--- src/rtl/score_pkg.sv ---
// Shared types and helpers for the lane score engine.
// FSM state encoding, mode encoding and lane index width.
package score_pkg;

    typedef enum logic [1:0] {
        IDLE,
        SCAN,
        DONE
    } state_e;

    localparam logic MODE_MATCH = 1'b0;
    localparam logic MODE_HIT   = 1'b1;

    // Lane index width, never narrower than one bit.
    function automatic int unsigned lane_w(input int unsigned n);
        return (n > 1) ? $clog2(n) : 1;
    endfunction

endpackage

--- src/rtl/lane_grader.sv ---
// Combinational grade of one snapshot lane.
// Selects lane idx and applies the MATCH or HIT compare.
module lane_grader
    import score_pkg::*;
#(
    parameter int N_LANES = 3,
    parameter int IDX_W   = 2
) (
    input  logic [N_LANES-1:0] led_snap,
    input  logic [N_LANES-1:0] btn_snap,
    input  logic [IDX_W-1:0]   idx,
    input  logic               mode,
    output logic               hit
);

    logic led_sel;
    logic btn_sel;

    always_comb begin
        led_sel = 1'b0;
        btn_sel = 1'b0;
        for (int i = 0; i < N_LANES; i++) begin
            if (IDX_W'(i) == idx) begin
                led_sel = led_snap[i];
                btn_sel = btn_snap[i];
            end
        end
        hit = (mode == MODE_HIT) ? (led_sel & btn_sel)
                                 : (led_sel ~^ btn_sel);
    end

endmodule

--- src/rtl/lane_score_engine.sv ---
// Round-based lane grader: snapshots led/btn on start, grades one lane
// per clock, then folds the round score into a saturating total.
module lane_score_engine
    import score_pkg::*;
#(
    parameter  int N_LANES = 3,
    parameter  int SCORE_W = 8,
    localparam int RND_W   = $clog2(N_LANES + 1),
    localparam int LANE_W  = lane_w(N_LANES)
) (
    input  logic               clk,
    input  logic               rst,
    input  logic               start,
    input  logic               mode,
    input  logic               clear,
    input  logic [N_LANES-1:0] led,
    input  logic [N_LANES-1:0] btn,
    output logic               busy,
    output logic               valid,
    output logic               point,
    output logic [LANE_W-1:0]  lane,
    output logic               done,
    output logic [RND_W-1:0]   round_score,
    output logic [SCORE_W-1:0] total_score
);

    localparam int SUM_W = ((SCORE_W > RND_W) ? SCORE_W : RND_W) + 1;
    localparam logic [LANE_W-1:0] LAST_IDX = LANE_W'(N_LANES - 1);
    localparam logic [SUM_W-1:0]  MAX_SUM  = SUM_W'({SCORE_W{1'b1}});

    state_e             state_q, state_d;
    logic [N_LANES-1:0] led_q, led_d;
    logic [N_LANES-1:0] btn_q, btn_d;
    logic               mode_q, mode_d;
    logic [LANE_W-1:0]  idx_q, idx_d;
    logic               valid_q, valid_d;
    logic               point_q, point_d;
    logic [LANE_W-1:0]  lane_q, lane_d;
    logic               done_q, done_d;
    logic [RND_W-1:0]   round_q, round_d;
    logic [SCORE_W-1:0] total_q, total_d;
    logic [SUM_W-1:0]   sum;
    logic               hit;

    lane_grader #(
        .N_LANES (N_LANES),
        .IDX_W   (LANE_W)
    ) u_grader (
        .led_snap (led_q),
        .btn_snap (btn_q),
        .idx      (idx_q),
        .mode     (mode_q),
        .hit      (hit)
    );

    assign sum = SUM_W'(total_q) + SUM_W'(round_q);

    always_comb begin
        state_d = state_q;
        led_d   = led_q;
        btn_d   = btn_q;
        mode_d  = mode_q;
        idx_d   = idx_q;
        valid_d = 1'b0;
        point_d = point_q;
        lane_d  = lane_q;
        done_d  = 1'b0;
        round_d = round_q;
        total_d = total_q;
        unique case (state_q)
            IDLE: begin
                if (start) begin
                    led_d   = led;
                    btn_d   = btn;
                    mode_d  = mode;
                    idx_d   = '0;
                    round_d = '0;
                    state_d = SCAN;
                end
            end
            SCAN: begin
                valid_d = 1'b1;
                lane_d  = idx_q;
                point_d = hit;
                round_d = round_q + RND_W'(hit);
                if (idx_q == LAST_IDX) begin
                    state_d = DONE;
                end else begin
                    idx_d = idx_q + 1'b1;
                end
            end
            DONE: begin
                done_d  = 1'b1;
                total_d = (sum > MAX_SUM) ? {SCORE_W{1'b1}}
                                          : sum[SCORE_W-1:0];
                state_d = IDLE;
            end
            default: state_d = IDLE;
        endcase
        // A coincident clear discards this round's contribution.
        if (clear) begin
            total_d = '0;
        end
    end

    always_ff @(posedge clk or negedge rst) begin
        if (!rst) begin
            state_q <= IDLE;
            led_q   <= '0;
            btn_q   <= '0;
            mode_q  <= 1'b0;
            idx_q   <= '0;
            valid_q <= 1'b0;
            point_q <= 1'b0;
            lane_q  <= '0;
            done_q  <= 1'b0;
            round_q <= '0;
            total_q <= '0;
        end else begin
            state_q <= state_d;
            led_q   <= led_d;
            btn_q   <= btn_d;
            mode_q  <= mode_d;
            idx_q   <= idx_d;
            valid_q <= valid_d;
            point_q <= point_d;
            lane_q  <= lane_d;
            done_q  <= done_d;
            round_q <= round_d;
            total_q <= total_d;
        end
    end

    assign busy        = (state_q != IDLE);
    assign valid       = valid_q;
    assign point       = point_q;
    assign lane        = lane_q;
    assign done        = done_q;
    assign round_score = round_q;
    assign total_score = total_q;

endmodule

--- config.mk ---
export PLATFORM = asap7
export DESIGN_NAME = lane_score_engine
export DESIGN_NICKNAME = d
export VERILOG_FILES = /design/src/rtl/score_pkg.sv /design/src/rtl/lane_grader.sv /design/src/rtl/lane_score_engine.sv
export SDC_FILE = /design/constraint.sdc
export NUM_CORES = 1
export LEC_CHECK = 0
export BUFFER_PORTS_ARGS = -buffer_cell BUFx2_ASAP7_75t_R
export CORE_ASPECT_RATIO = 1.75
export CORE_UTILIZATION = 30
export CORNER = BC
export CTS_BUF_LIST = BUFx16f_ASAP7_75t_R
export DETAILED_ROUTE_END_ITERATION = 7
export GPL_TIMING_DRIVEN = 0
export PLACE_DENSITY_LB_ADDON = 0.12
export RECOVER_POWER = 25
export SLEW_MARGIN = 20
export SYNTH_ARGS = -nofsm -noshare
export SYNTH_HDL_FRONTEND = slang
export SYNTH_HIERARCHICAL = 1
export SYNTH_MINIMUM_KEEP_SIZE = 0
export SYNTH_SLANG_ARGS = --single-unit
--- constraint.sdc ---
# times in ps, capacitances in fF
create_clock -name clk -period 240 [get_ports clk]
set_clock_uncertainty 5 [all_clocks]
set_input_delay 0 -clock clk [delete_from_list [all_inputs] [get_ports clk]]
set_output_delay 0 -clock clk [all_outputs]
set_load 10 [all_outputs]
==> impl_metrics.ini, run 1 <==
[outcome]
outcome = complete, no violations

[timing]
tns_ps = 0
period_needed_ps = 229
rsz0062_at_grt = false
fin_crit_sh_pct = 95.2
final_max_slew_viol_count = 0
worst_pin_slew_ps = 83.3
final-setup-viol-count = 0
hold_viol_final = 0
slew_headroom_pct = 74.0
fmax_ghz = 4.38

[detailed_routing]
detail_route.wl_per_cell_um = 1.31
dr_total_vias = 1318
viasPerCell = 4.76
wirelength_um = 364
drcViolationCount = 0
ant_nets = 0
drt-initial-drc-count = 36
drtPass1Iterations = 2

[setup_path]
timing.rr.end = round_score[0]$_DFFE_PN0P_
r2r_cells = 9
timing.rr.start = idx_q[1]$_DFFE_PN0P_
start_kind = register
critPathMaxFanout = 5
regToRegSetupSlack_ps = 11
worstSetupStartpoint = idx_q[1]$_DFFE_PN0P_
arrival_ps = 239
required_ps = 250
end_kind = register
path_class = reg -> reg

[yosys]
synth_comb_area_leader = compound AO/OA/AOI/OAI gates
ys_seq_elements = 26
yosys_warnings = 33
post_synth.cell_area_avg_um2 = 0.141
ys_seq_area_share_pct = 51.3
synth_simple_gate_area_share_pct = 18.2
synth_compound_area_share_pct = 19.8
synthAdderAreaFrac_pct = 1.06
ys_types = 28
netlist_instances = 136
synth_xor_xnor_area_share_pct = 0.835
synth_area_um2 = 19.2

[cells_and_area]
nets = 214
layout_common_cells = BUFx2, INVx1, DFFASRHQNx1, TIEHIx1, AO21x1
drive_gt1_share_pct = 33.8
area_delta_synth_final_pct = 36.2
insertedDiodeCount = 0
final_common_cell = BUFx2

[global_routing]
m3_usage_pct = 10.8
m4_usage_pct = 1.33
grt_overflow_total = 0
top_usage_layer = M3
grt_util_m2_pct = 8.34
grt_pass1_vias = 1298
grt_pass1_wl_um = 593
grtUsageTotal_pct = 4.64
grt_max_degree = 27

[cts]
path_clk_slew_ps = 10
cts_tree = built
clockBufferDepth = 2
clock-root-buffer = BUFx16f
cts_max_level = 1
clkLatencyLatePin_ps = 29
cts_resized = 0
cts.sinks = 26
cts_buffers = 3

[power_and_ir_drop]
p_leak_nw = 11.6
total_power_uw = 836
irDropWorstVdd_v = 0.00509
powerDensity_nw_per_um2 = 32000

[die]
start_util_pct = 31.2
die_y_um = 12.6
die_area_um2 = 101
rows = 38
core_region_area_um2 = 61.5
fp.dieW_um = 8.05
pin_count = 27

[run]
cap_viol_max_count = 0

[placement]
port-buffer-count = 25
gp_congestion = 0.498
place_hpwl_um = 285

[min_path]
hp-class = in -> async
## report_power, final
part	leakage, nW	switching, mW	internal, mW
registers	2.84	0.0377	0.217
clock network	1.01	0.0603	0.116
logic	7.77	0.244	0.161
total	11.6	0.342	0.494
## cells in the mapped netlist
cell          n  area (um^2)
AOI21x1       4        0.467
BUFx2         1       0.0729
AOI211x1      2        0.350
FAx1          1        0.204
NOR2x1        2        0.175
NAND2x1       4        0.350
OA211x2       2        0.233
OR3x1         2        0.175
OR4x1         3        0.306
OR4x2         1        0.117
AO21x1       17         1.49
OAI21x1       1        0.117
OA21x2        6        0.612
XNOR2x2       1        0.160
AND3x1        7        0.612
INVx1        31         1.36
OR2x2         2        0.175
NAND2x2       1        0.146
AND2x2       11        0.962
BUFx3         1       0.0875
INVx2         2        0.117
TIEHIx1       1       0.0437
AOI221x1      2        0.408
AO22x1        1        0.131
NOR3x1        1        0.160
AND4x1        2        0.204
DFFASRHQNx1  26         9.86
OR5x1         1        0.117
## cell type report
class                           count  area [um^2]
Tap cell                           76         2.22
Timing Repair Buffer               36         2.62
Multi-Input combinational cell     74         7.67
Clock buffer                        3        0.962
Clock inverter                      1       0.0583
Tie cell                           26         1.14
Fill cell                         340         35.3
Inverter                           33         1.47
Sequential cell                    26         9.86
Buffer                              2        0.160
## worst max-delay path by stage
stage,to,slack (ps),depth (start not counted)
5_1_grt,round_score[0]$_DFFE_PN0P_,4,9
3_5_place_dp,round_score[0]$_DFFE_PN0P_,14,9
4_1_cts,round_score[0]$_DFFE_PN0P_,11,9
6_report,round_score[0]$_DFFE_PN0P_,11,9
2_1_floorplan,round_score[0]$_DFFE_PN0P_,24,9
3_3_place_gp,round_score[0]$_DFFE_PN0P_,14,9
## layer usage
layer	share of wire (%)	routed length (um)	up-vias
M6	0	0	0
M5	3.8	14	0
M3	56	205	45
M2	34	124	716
M7	0	0	-
M1	-	-	542
M4	5.2	19	15
## timing repair
action                     CTS  global route
hold buffers                11             0
setup endpoints to repair    0             0
hold endpoints to repair    38             0
setup buffers                0             0
## stage by stage
stage          setup WS (ps)  utilization [%]  area [um^2]  hold WS [ps]  cells
2_1_floorplan           23.8                -         20.3         -21.9    161
3_3_place_gp            14.4             39.6         24.3          10.5    262
3_5_place_dp            13.5             39.6         24.3          11.1    262
4_1_cts                 10.8             42.5         26.2          1.23    277
5_1_grt                 3.69             42.5         26.2          1.72    277
6_report                11.5             42.5         26.2          1.17    277
## cells by family after synthesis
family,Yosys count
flip-flops,26
XOR/XNOR,1
AND/OR/NAND/NOR,37
other,1
buffers and inverters,35
AO/OA/AOI/OAI,35
adder cells (fa/ha/maj),1
## worst max-delay path, stage by stage, from the launching register on
cell         delay, ps
DFFASRHQNx1         45
INVx1               20
INVx1               16
AO21x1              19
AO21x1              17
OAI21x1              9
OA21x2              16
AND3x1              27
XNOR2x2             25
AND2x2              14
## sequential cells by signal, summed over array words and instances, names as in the netlist
| signal | flops |
|---|---|
| idx_q | 2 |
| mode_q | 1 |
| valid | 1 |
| led_q | 3 |
| round_score | 2 |
| done | 1 |
| total_score | 8 |
| point | 1 |
| state_q | 2 |
| btn_q | 3 |
| lane | 2 |
Power figures use the tool's default switching activity.
==> run 2, diff against run 1 <==
--- a/config.mk
+++ b/config.mk
@@ -6,13 +6,13 @@
 export NUM_CORES = 1
 export LEC_CHECK = 0
 export BUFFER_PORTS_ARGS = -buffer_cell BUFx2_ASAP7_75t_R
+export CAP_MARGIN = 20
 export CORE_ASPECT_RATIO = 1.75
 export CORE_UTILIZATION = 30
 export CORNER = BC
 export CTS_BUF_LIST = BUFx16f_ASAP7_75t_R
 export DETAILED_ROUTE_END_ITERATION = 7
 export GPL_TIMING_DRIVEN = 0
-export PLACE_DENSITY_LB_ADDON = 0.12
 export RECOVER_POWER = 25
 export SLEW_MARGIN = 20
 export SYNTH_ARGS = -nofsm -noshare
==> constraint.sdc (replaced) <==
# times in ps, capacitances in fF
create_clock -name clk -period 290 [get_ports clk]
set_clock_uncertainty 5 [all_clocks]
set_input_delay 0 -clock clk [delete_from_list [all_inputs] [get_ports clk]]
set_output_delay 0 -clock clk [all_outputs]
set_load 10 [all_outputs]
==> run 2 against run 1 <==
Effect of this change: wire length fell by 6.3%; critical endpoint unchanged; cell area did not move; first-iteration DRC count fell by 8.3%; combinational power fell by 17%; the run now ends with negative hold slack unresolved; cell count did not move.
==> impl_metrics.ini, run 2 (same netlist as run 1, synthesis figures left out) <==
[outcome]
outcome = finished with violations
failed_checks = negative hold slack

[power_and_ir_drop]
powerDensity_nw_per_um2 = 26400
irDropWorstVdd_v = 0.00509
p_leak_nw = 11.6

[die]
pin_count = 27
start_util_pct = 31.2
rows = 38
die_y_um = 12.6
fp.dieW_um = 8.05
core_region_area_um2 = 61.5
die_area_um2 = 101

[detailed_routing]
drtPass1Iterations = 3
wirelength_um = 341
detail_route.wl_per_cell_um = 1.23
dr_total_vias = 1358
viasPerCell = 4.90
ant_nets = 0
drcViolationCount = 0
drt-initial-drc-count = 33

[timing]
period_needed_ps = 232
rsz0062_at_grt = false
final_max_slew_viol_count = 0
fmax_ghz = 4.31
final-setup-viol-count = 0
hold_viol_final = 3
slew_headroom_pct = 72.8
worst_hold_slack_ps = -1.65
worst_pin_slew_ps = 87.0
fin_crit_sh_pct = 79.9
tns_ps = 0

[placement]
port-buffer-count = 25
place_hpwl_um = 267
gp_congestion = 0.500

[setup_path]
critPathMaxFanout = 5
regToRegSetupSlack_ps = 58
arrival_ps = 242
slowest_stage = DFFASRHQNx1
timing.rr.end = round_score[0]$_DFFE_PN0P_
timing.rr.start = idx_q[1]$_DFFE_PN0P_
start_kind = register
slowest_delay_ps = 46
r2r_cells = 9
required_ps = 300
end_kind = register
cp_cell_sequence = INVx1, INVx1, AO21x1, AO21x1, OAI21x1, OA21x2, AND3x1, XNOR2x2, AND2x2
path_class = reg -> reg

[cts]
cts_tree = built
clkLatencyLatePin_ps = 29
clock-root-buffer = BUFx16f
cts_max_level = 1
cts_buffers = 3
clockBufferDepth = 2
cts.sinks = 26
path_clk_slew_ps = 9

[global_routing]
grt_pass1_wl_um = 588
grt_max_degree = 27
grt_overflow_total = 0
grtUsageTotal_pct = 4.50
grt_pass1_vias = 1360

[cells_and_area]
final_common_cell = BUFx2
fillers = 341
insertedDiodeCount = 0
layout_common_cells = BUFx2, INVx1, DFFASRHQNx1, TIEHIx1, AO21x1
nets = 214
drive_gt1_share_pct = 33.8
area_delta_synth_final_pct = 36.2
postLayoutCoreUtil_pct = 42.5
largest_reg_flops = 8

[min_path]
hp-class = in -> async

[run]
cap_viol_max_count = 0
run 2: cell counts in the layout (fill, tap and decap cells not counted):
No cell type changed its count.
run 2: critical path: cells and delay by family (launching register included):
kind                      cells  cell delay (ps)
buffers and inverters         2               37
xor gates and xnor gates      1               25
AOI/OAI and AO/OA             4               63
and+or+nand+nor               2               41
DFF                           1               46
run 2: where the power goes:
part           switching [mW]  internal, mW
Combinational           0.202         0.133
Clock                  0.0494        0.0957
Sequential             0.0312         0.180
run 2: worst max path at each step:
stage | end | startpoint | slack [ps] | depth (start not counted)
after floorplan | round_score[0]$_DFFE_PN0P_ | idx_q[1]$_DFFE_PN0P_ | 74 | 9
after global routing | round_score[0]$_DFFE_PN0P_ | idx_q[1]$_DFFE_PN0P_ | 49 | 9
after CTS | round_score[0]$_DFFE_PN0P_ | idx_q[1]$_DFFE_PN0P_ | 60 | 9
after global placement | round_score[0]$_DFFE_PN0P_ | idx_q[1]$_DFFE_PN0P_ | 63 | 9
after detailed placement | round_score[0]$_DFFE_PN0P_ | idx_q[1]$_DFFE_PN0P_ | 63 | 9
final | round_score[0]$_DFFE_PN0P_ | idx_q[1]$_DFFE_PN0P_ | 58 | 9
run 2: layout make-up:
cell class	count	area (um^2)	share of cell area, %
flip-flops and latches	26	9.86	37.7
repair buffers	36	2.62	10.0
multi-input cells	74	7.67	29.3
well taps	76	2.22	8.47
plain buffers	2	0.160	0.613
clock buffers	3	0.962	3.68
clock inverters	1	0.0583	0.223
inverters	33	1.47	5.63
tie cells	26	1.14	4.35
run 2: timing repair:
| action | 4_1_cts | 5_1_grt |
|---|---|---|
| hold buffers | 11 | 0 |
| setup buffers | 0 | 0 |
| endpoints found under the hold margin | 38 | 0 |
| resized for setup | 0 | 0 |
| setup endpoints to repair | 0 | 0 |
run 2: layer usage:
layer	routed length, um	track usage (%)
M2	113	8.53
M3	190	10.3
M4	27	1.37
M5	10	1.60
M6	0	0
M7	0	0
run 2: stage by stage:
stage | setup slack, ps | cells | area, um^2 | power, mW | hold slack (ps)
2_1_floorplan | 73.8 | 161 | 20.3 | 0.495 | -21.9
3_3_place_gp | 63.5 | 262 | 24.3 | 0.545 | 10.4
3_5_place_dp | 63.1 | 262 | 24.3 | 0.547 | 10.3
4_1_cts | 59.6 | 277 | 26.2 | 0.697 | 1.59
5_1_grt | 49.4 | 277 | 26.2 | 0.715 | 1.06
6_report | 58.2 | 277 | 26.2 | 0.691 | -1.65
==> run 3, diff against run 2 <==
--- a/config.mk
+++ b/config.mk
@@ -5,6 +5,7 @@
 export SDC_FILE = /design/constraint.sdc
 export NUM_CORES = 1
 export LEC_CHECK = 0
+export ABC_AREA = 1
 export BUFFER_PORTS_ARGS = -buffer_cell BUFx2_ASAP7_75t_R
 export CAP_MARGIN = 20
 export CORE_ASPECT_RATIO = 1.75
==> constraint.sdc (replaced) <==
# times in ps, capacitances in fF
create_clock -name clk -period 206 [get_ports clk]
set_clock_uncertainty 5 [all_clocks]
set_input_delay 0 -clock clk [delete_from_list [all_inputs] [get_ports clk]]
set_output_delay 0 -clock clk [all_outputs]
set_load 10 [all_outputs]
==> run 3 against run 2 <==
Effect of this change: the flow finishes with violations (negative setup slack); via count rose by 13%; clock power rose by 43%; clock-buffer cell count did not move; sequential power rose by 45%; sequential cell count did not move; non-clock buffer count rose by 19; largest cell class is now multi-input gates.
==> impl_metrics.ini, run 3 <==
[detailed_routing]
wirelength_um = 409
dr_total_vias = 1537
drtPass1Iterations = 4
drt-initial-drc-count = 44
detail_route.wl_per_cell_um = 1.24
drcViolationCount = 0
viasPerCell = 4.66
ant_nets = 0

[cts]
cts_max_level = 1
clkLatencyLatePin_ps = 29
path_clk_slew_ps = 9
cts_buffers = 3
cts_tree = built
clock-root-buffer = BUFx16f
clockBufferDepth = 2
cts.sinks = 26

[setup_path]
cp_cell_sequence = INVx2, INVx4, NOR2x2, NAND2x1, NAND3x1, NAND2x1, OAI21x1, INVx1, NOR2x1, NAND2x1, AO21x1, OA21x2
arrival_ps = 224
end_kind = register
regToRegSetupSlack_ps = -7
cpMostUsedCell = NAND2x1
start_kind = register
path_class = reg -> reg
slowest_delay_ps = 45
slowest_stage = DFFASRHQNx1
required_ps = 216
critPathMaxFanout = 3

[min_path]
hp-class = in -> async

[cells_and_area]
nets = 259
area_delta_synth_final_pct = 36.4
final_common_cell = BUFx2
multi_input_area_um2 = 10.6
fillers = 382
largest_reg_flops = 8
layout_common_cells = BUFx2, NAND2x1, DFFASRHQNx1, TIEHIx1, INVx1
insertedDiodeCount = 0
drive_gt1_share_pct = 35.8
regArea_um2 = 9.86

[die]
rows = 42
start_util_pct = 30.8
die_area_um2 = 117
die_y_um = 13.6
pin_count = 27
core_region_area_um2 = 74.7
fp.dieW_um = 8.62

[yosys]
ys_top_cells_by_count = INVx1, NAND2x1, DFFASRHQNx1, NOR2x1, AO21x1
synth.largest_area_cell = DFFASRHQNx1
ys_seq_elements = 26
synth_top_area_share_pct = 42.9
ys_seq_area_share_pct = 42.9
synth_area_leaders = DFFASRHQNx1, NAND2x1, NOR2x1
synth_area_um2 = 23.0
post_synth.cell_area_avg_um2 = 0.138
ys.flop_type = DFFASRHQNx1
netlist_instances = 167
ys_types = 28
yosys_warnings = 33
async_reset_ff_share_pct = 100

[global_routing]
grt_pass1_vias = 1634
grt_max_degree = 27
grt_pass1_wl_um = 690
grtUsageTotal_pct = 4.65
grt_overflow_total = 0

[timing]
slew_headroom_pct = 73.3
fmax_ghz = 4.69
fin_crit_sh_pct = 104
hold_viol_final = 0
worst_hold_slack_ps = 1.16
rsz0062_at_grt = true
final-setup-viol-count = 1
worst_pin_slew_ps = 85.3
layout_setup_ws_ps = -7.38
period_needed_ps = 213
final_max_slew_viol_count = 0

[outcome]
outcome = finished with violations
failed_checks = negative setup slack

[placement]
gp_congestion = 0.503
port-buffer-count = 26
place_hpwl_um = 309

[power_and_ir_drop]
p_leak_nw = 15.0
powerDensity_nw_per_um2 = 34700
irDropWorstVdd_v = 0.00888
total_power_mw = 1.09

[run]
cap_viol_max_count = 0
-- run 3: changes by cell type in the layout (fill, tap and decap cells not counted), sizes merged, moves of 3 or more --
cell,before,now
NAND3,0,6
AND2,11,1
OA21,6,2
OAI21,1,11
BUF,41,60
AND3,7,4
XOR2,0,3
AOI21,4,1
NOR2,2,22
NAND2,5,29
AO21,17,12
OR4,4,1
-- run 3: power by group --
group | switching (mW) | internal, mW | total [mW]
Clock | 0.0723 | 0.135 | 0.207
Combinational | 0.347 | 0.226 | 0.573
Sequential | 0.0554 | 0.252 | 0.307
Total | 0.475 | 0.612 | 1.09
-- run 3: logic make-up after synthesis --
logic type                 share of synthesized area [%]
buffers and inverters                               10.7
DFF                                                 42.9
and+or+nand+nor                                     30.4
AOI/OAI and AO/OA                                   12.2
other                                              0.190
xor gates and xnor gates                            2.79
adders and majority gates                          0.888
-- run 3: path summary, 6_finish.rpt --
| kind | to | start | cells past startpoint |
|---|---|---|---|
| min in group clk | led_q[0]$_DFFE_PN0P_ | led[0] | 4 |
| max in group asynchronous | total_score[2]$_DFFE_PN0P_ | rst | 3 |
| hold reg to reg | lane[1]$_DFFE_PN0P_ | lane[1]$_DFFE_PN0P_ | 2 |
| setup reg to reg | round_score[1]$_DFFE_PN0P_ | idx_q[0]$_DFFE_PN0P_ | 12 |
| hold / removal | lane[1]$_DFFE_PN0P_ | rst | 3 |
| setup / recovery | round_score[1]$_DFFE_PN0P_ | idx_q[0]$_DFFE_PN0P_ | 12 |
-- run 3: worst max-delay path: cells and delay by family (launching register included) --
| family | cells | cell delay [ps] |
|---|---|---|
| buffers and inverters | 3 | 35 |
| DFF | 1 | 45 |
| and+or+nand+nor | 6 | 69 |
| AOI/OAI and AO/OA | 3 | 43 |
-- run 3: cell type report --
class	count	area share, %
Tie cell	26	3.63
Multi-Input combinational cell	98	33.9
Sequential cell	26	31.5
Clock inverter	1	0.186
Clock buffer	3	3.07
Timing Repair Buffer	50	11.9
Inverter	35	5.58
Buffer	7	2.47
Tap cell	84	7.82
-- run 3: what timing repair did --
item | CTS | global route
endpoints found under the setup margin | 2 | 2
gates resized for setup | 1 | 0
setup buffers | 4 | 1
hold buffers | 19 | 0
endpoints found under the hold margin | 38 | 0
-- run 3: per-layer routing --
metal	vias up	routed length [um]	global-route usage, %
M7	-	0	0
M6	0	0	0
M5	0	12	1.69
M4	18	22	1.49
M3	46	246	11.7
M2	843	128	7.50
M1	630	-	-
-- run 3: per-stage QoR --
| stage | cell area (um^2) | instances | TNS (ps) | util, % | worst slack (ps) |
|---|---|---|---|---|---|
| global placement | 28.5 | 302 | -36.8 | 38.1 | -23.9 |
| detailed placement | 28.5 | 302 | -37.9 | 38.1 | -24.8 |
| global route | 31.3 | 330 | -21.6 | 41.9 | -16.7 |
| finish | 31.3 | 330 | -7.38 | 41.9 | -7.38 |
| CTS | 31.2 | 329 | -5.91 | 41.8 | -5.91 |
| floorplan | 24.1 | 192 | -19.5 | - | -13.2 |
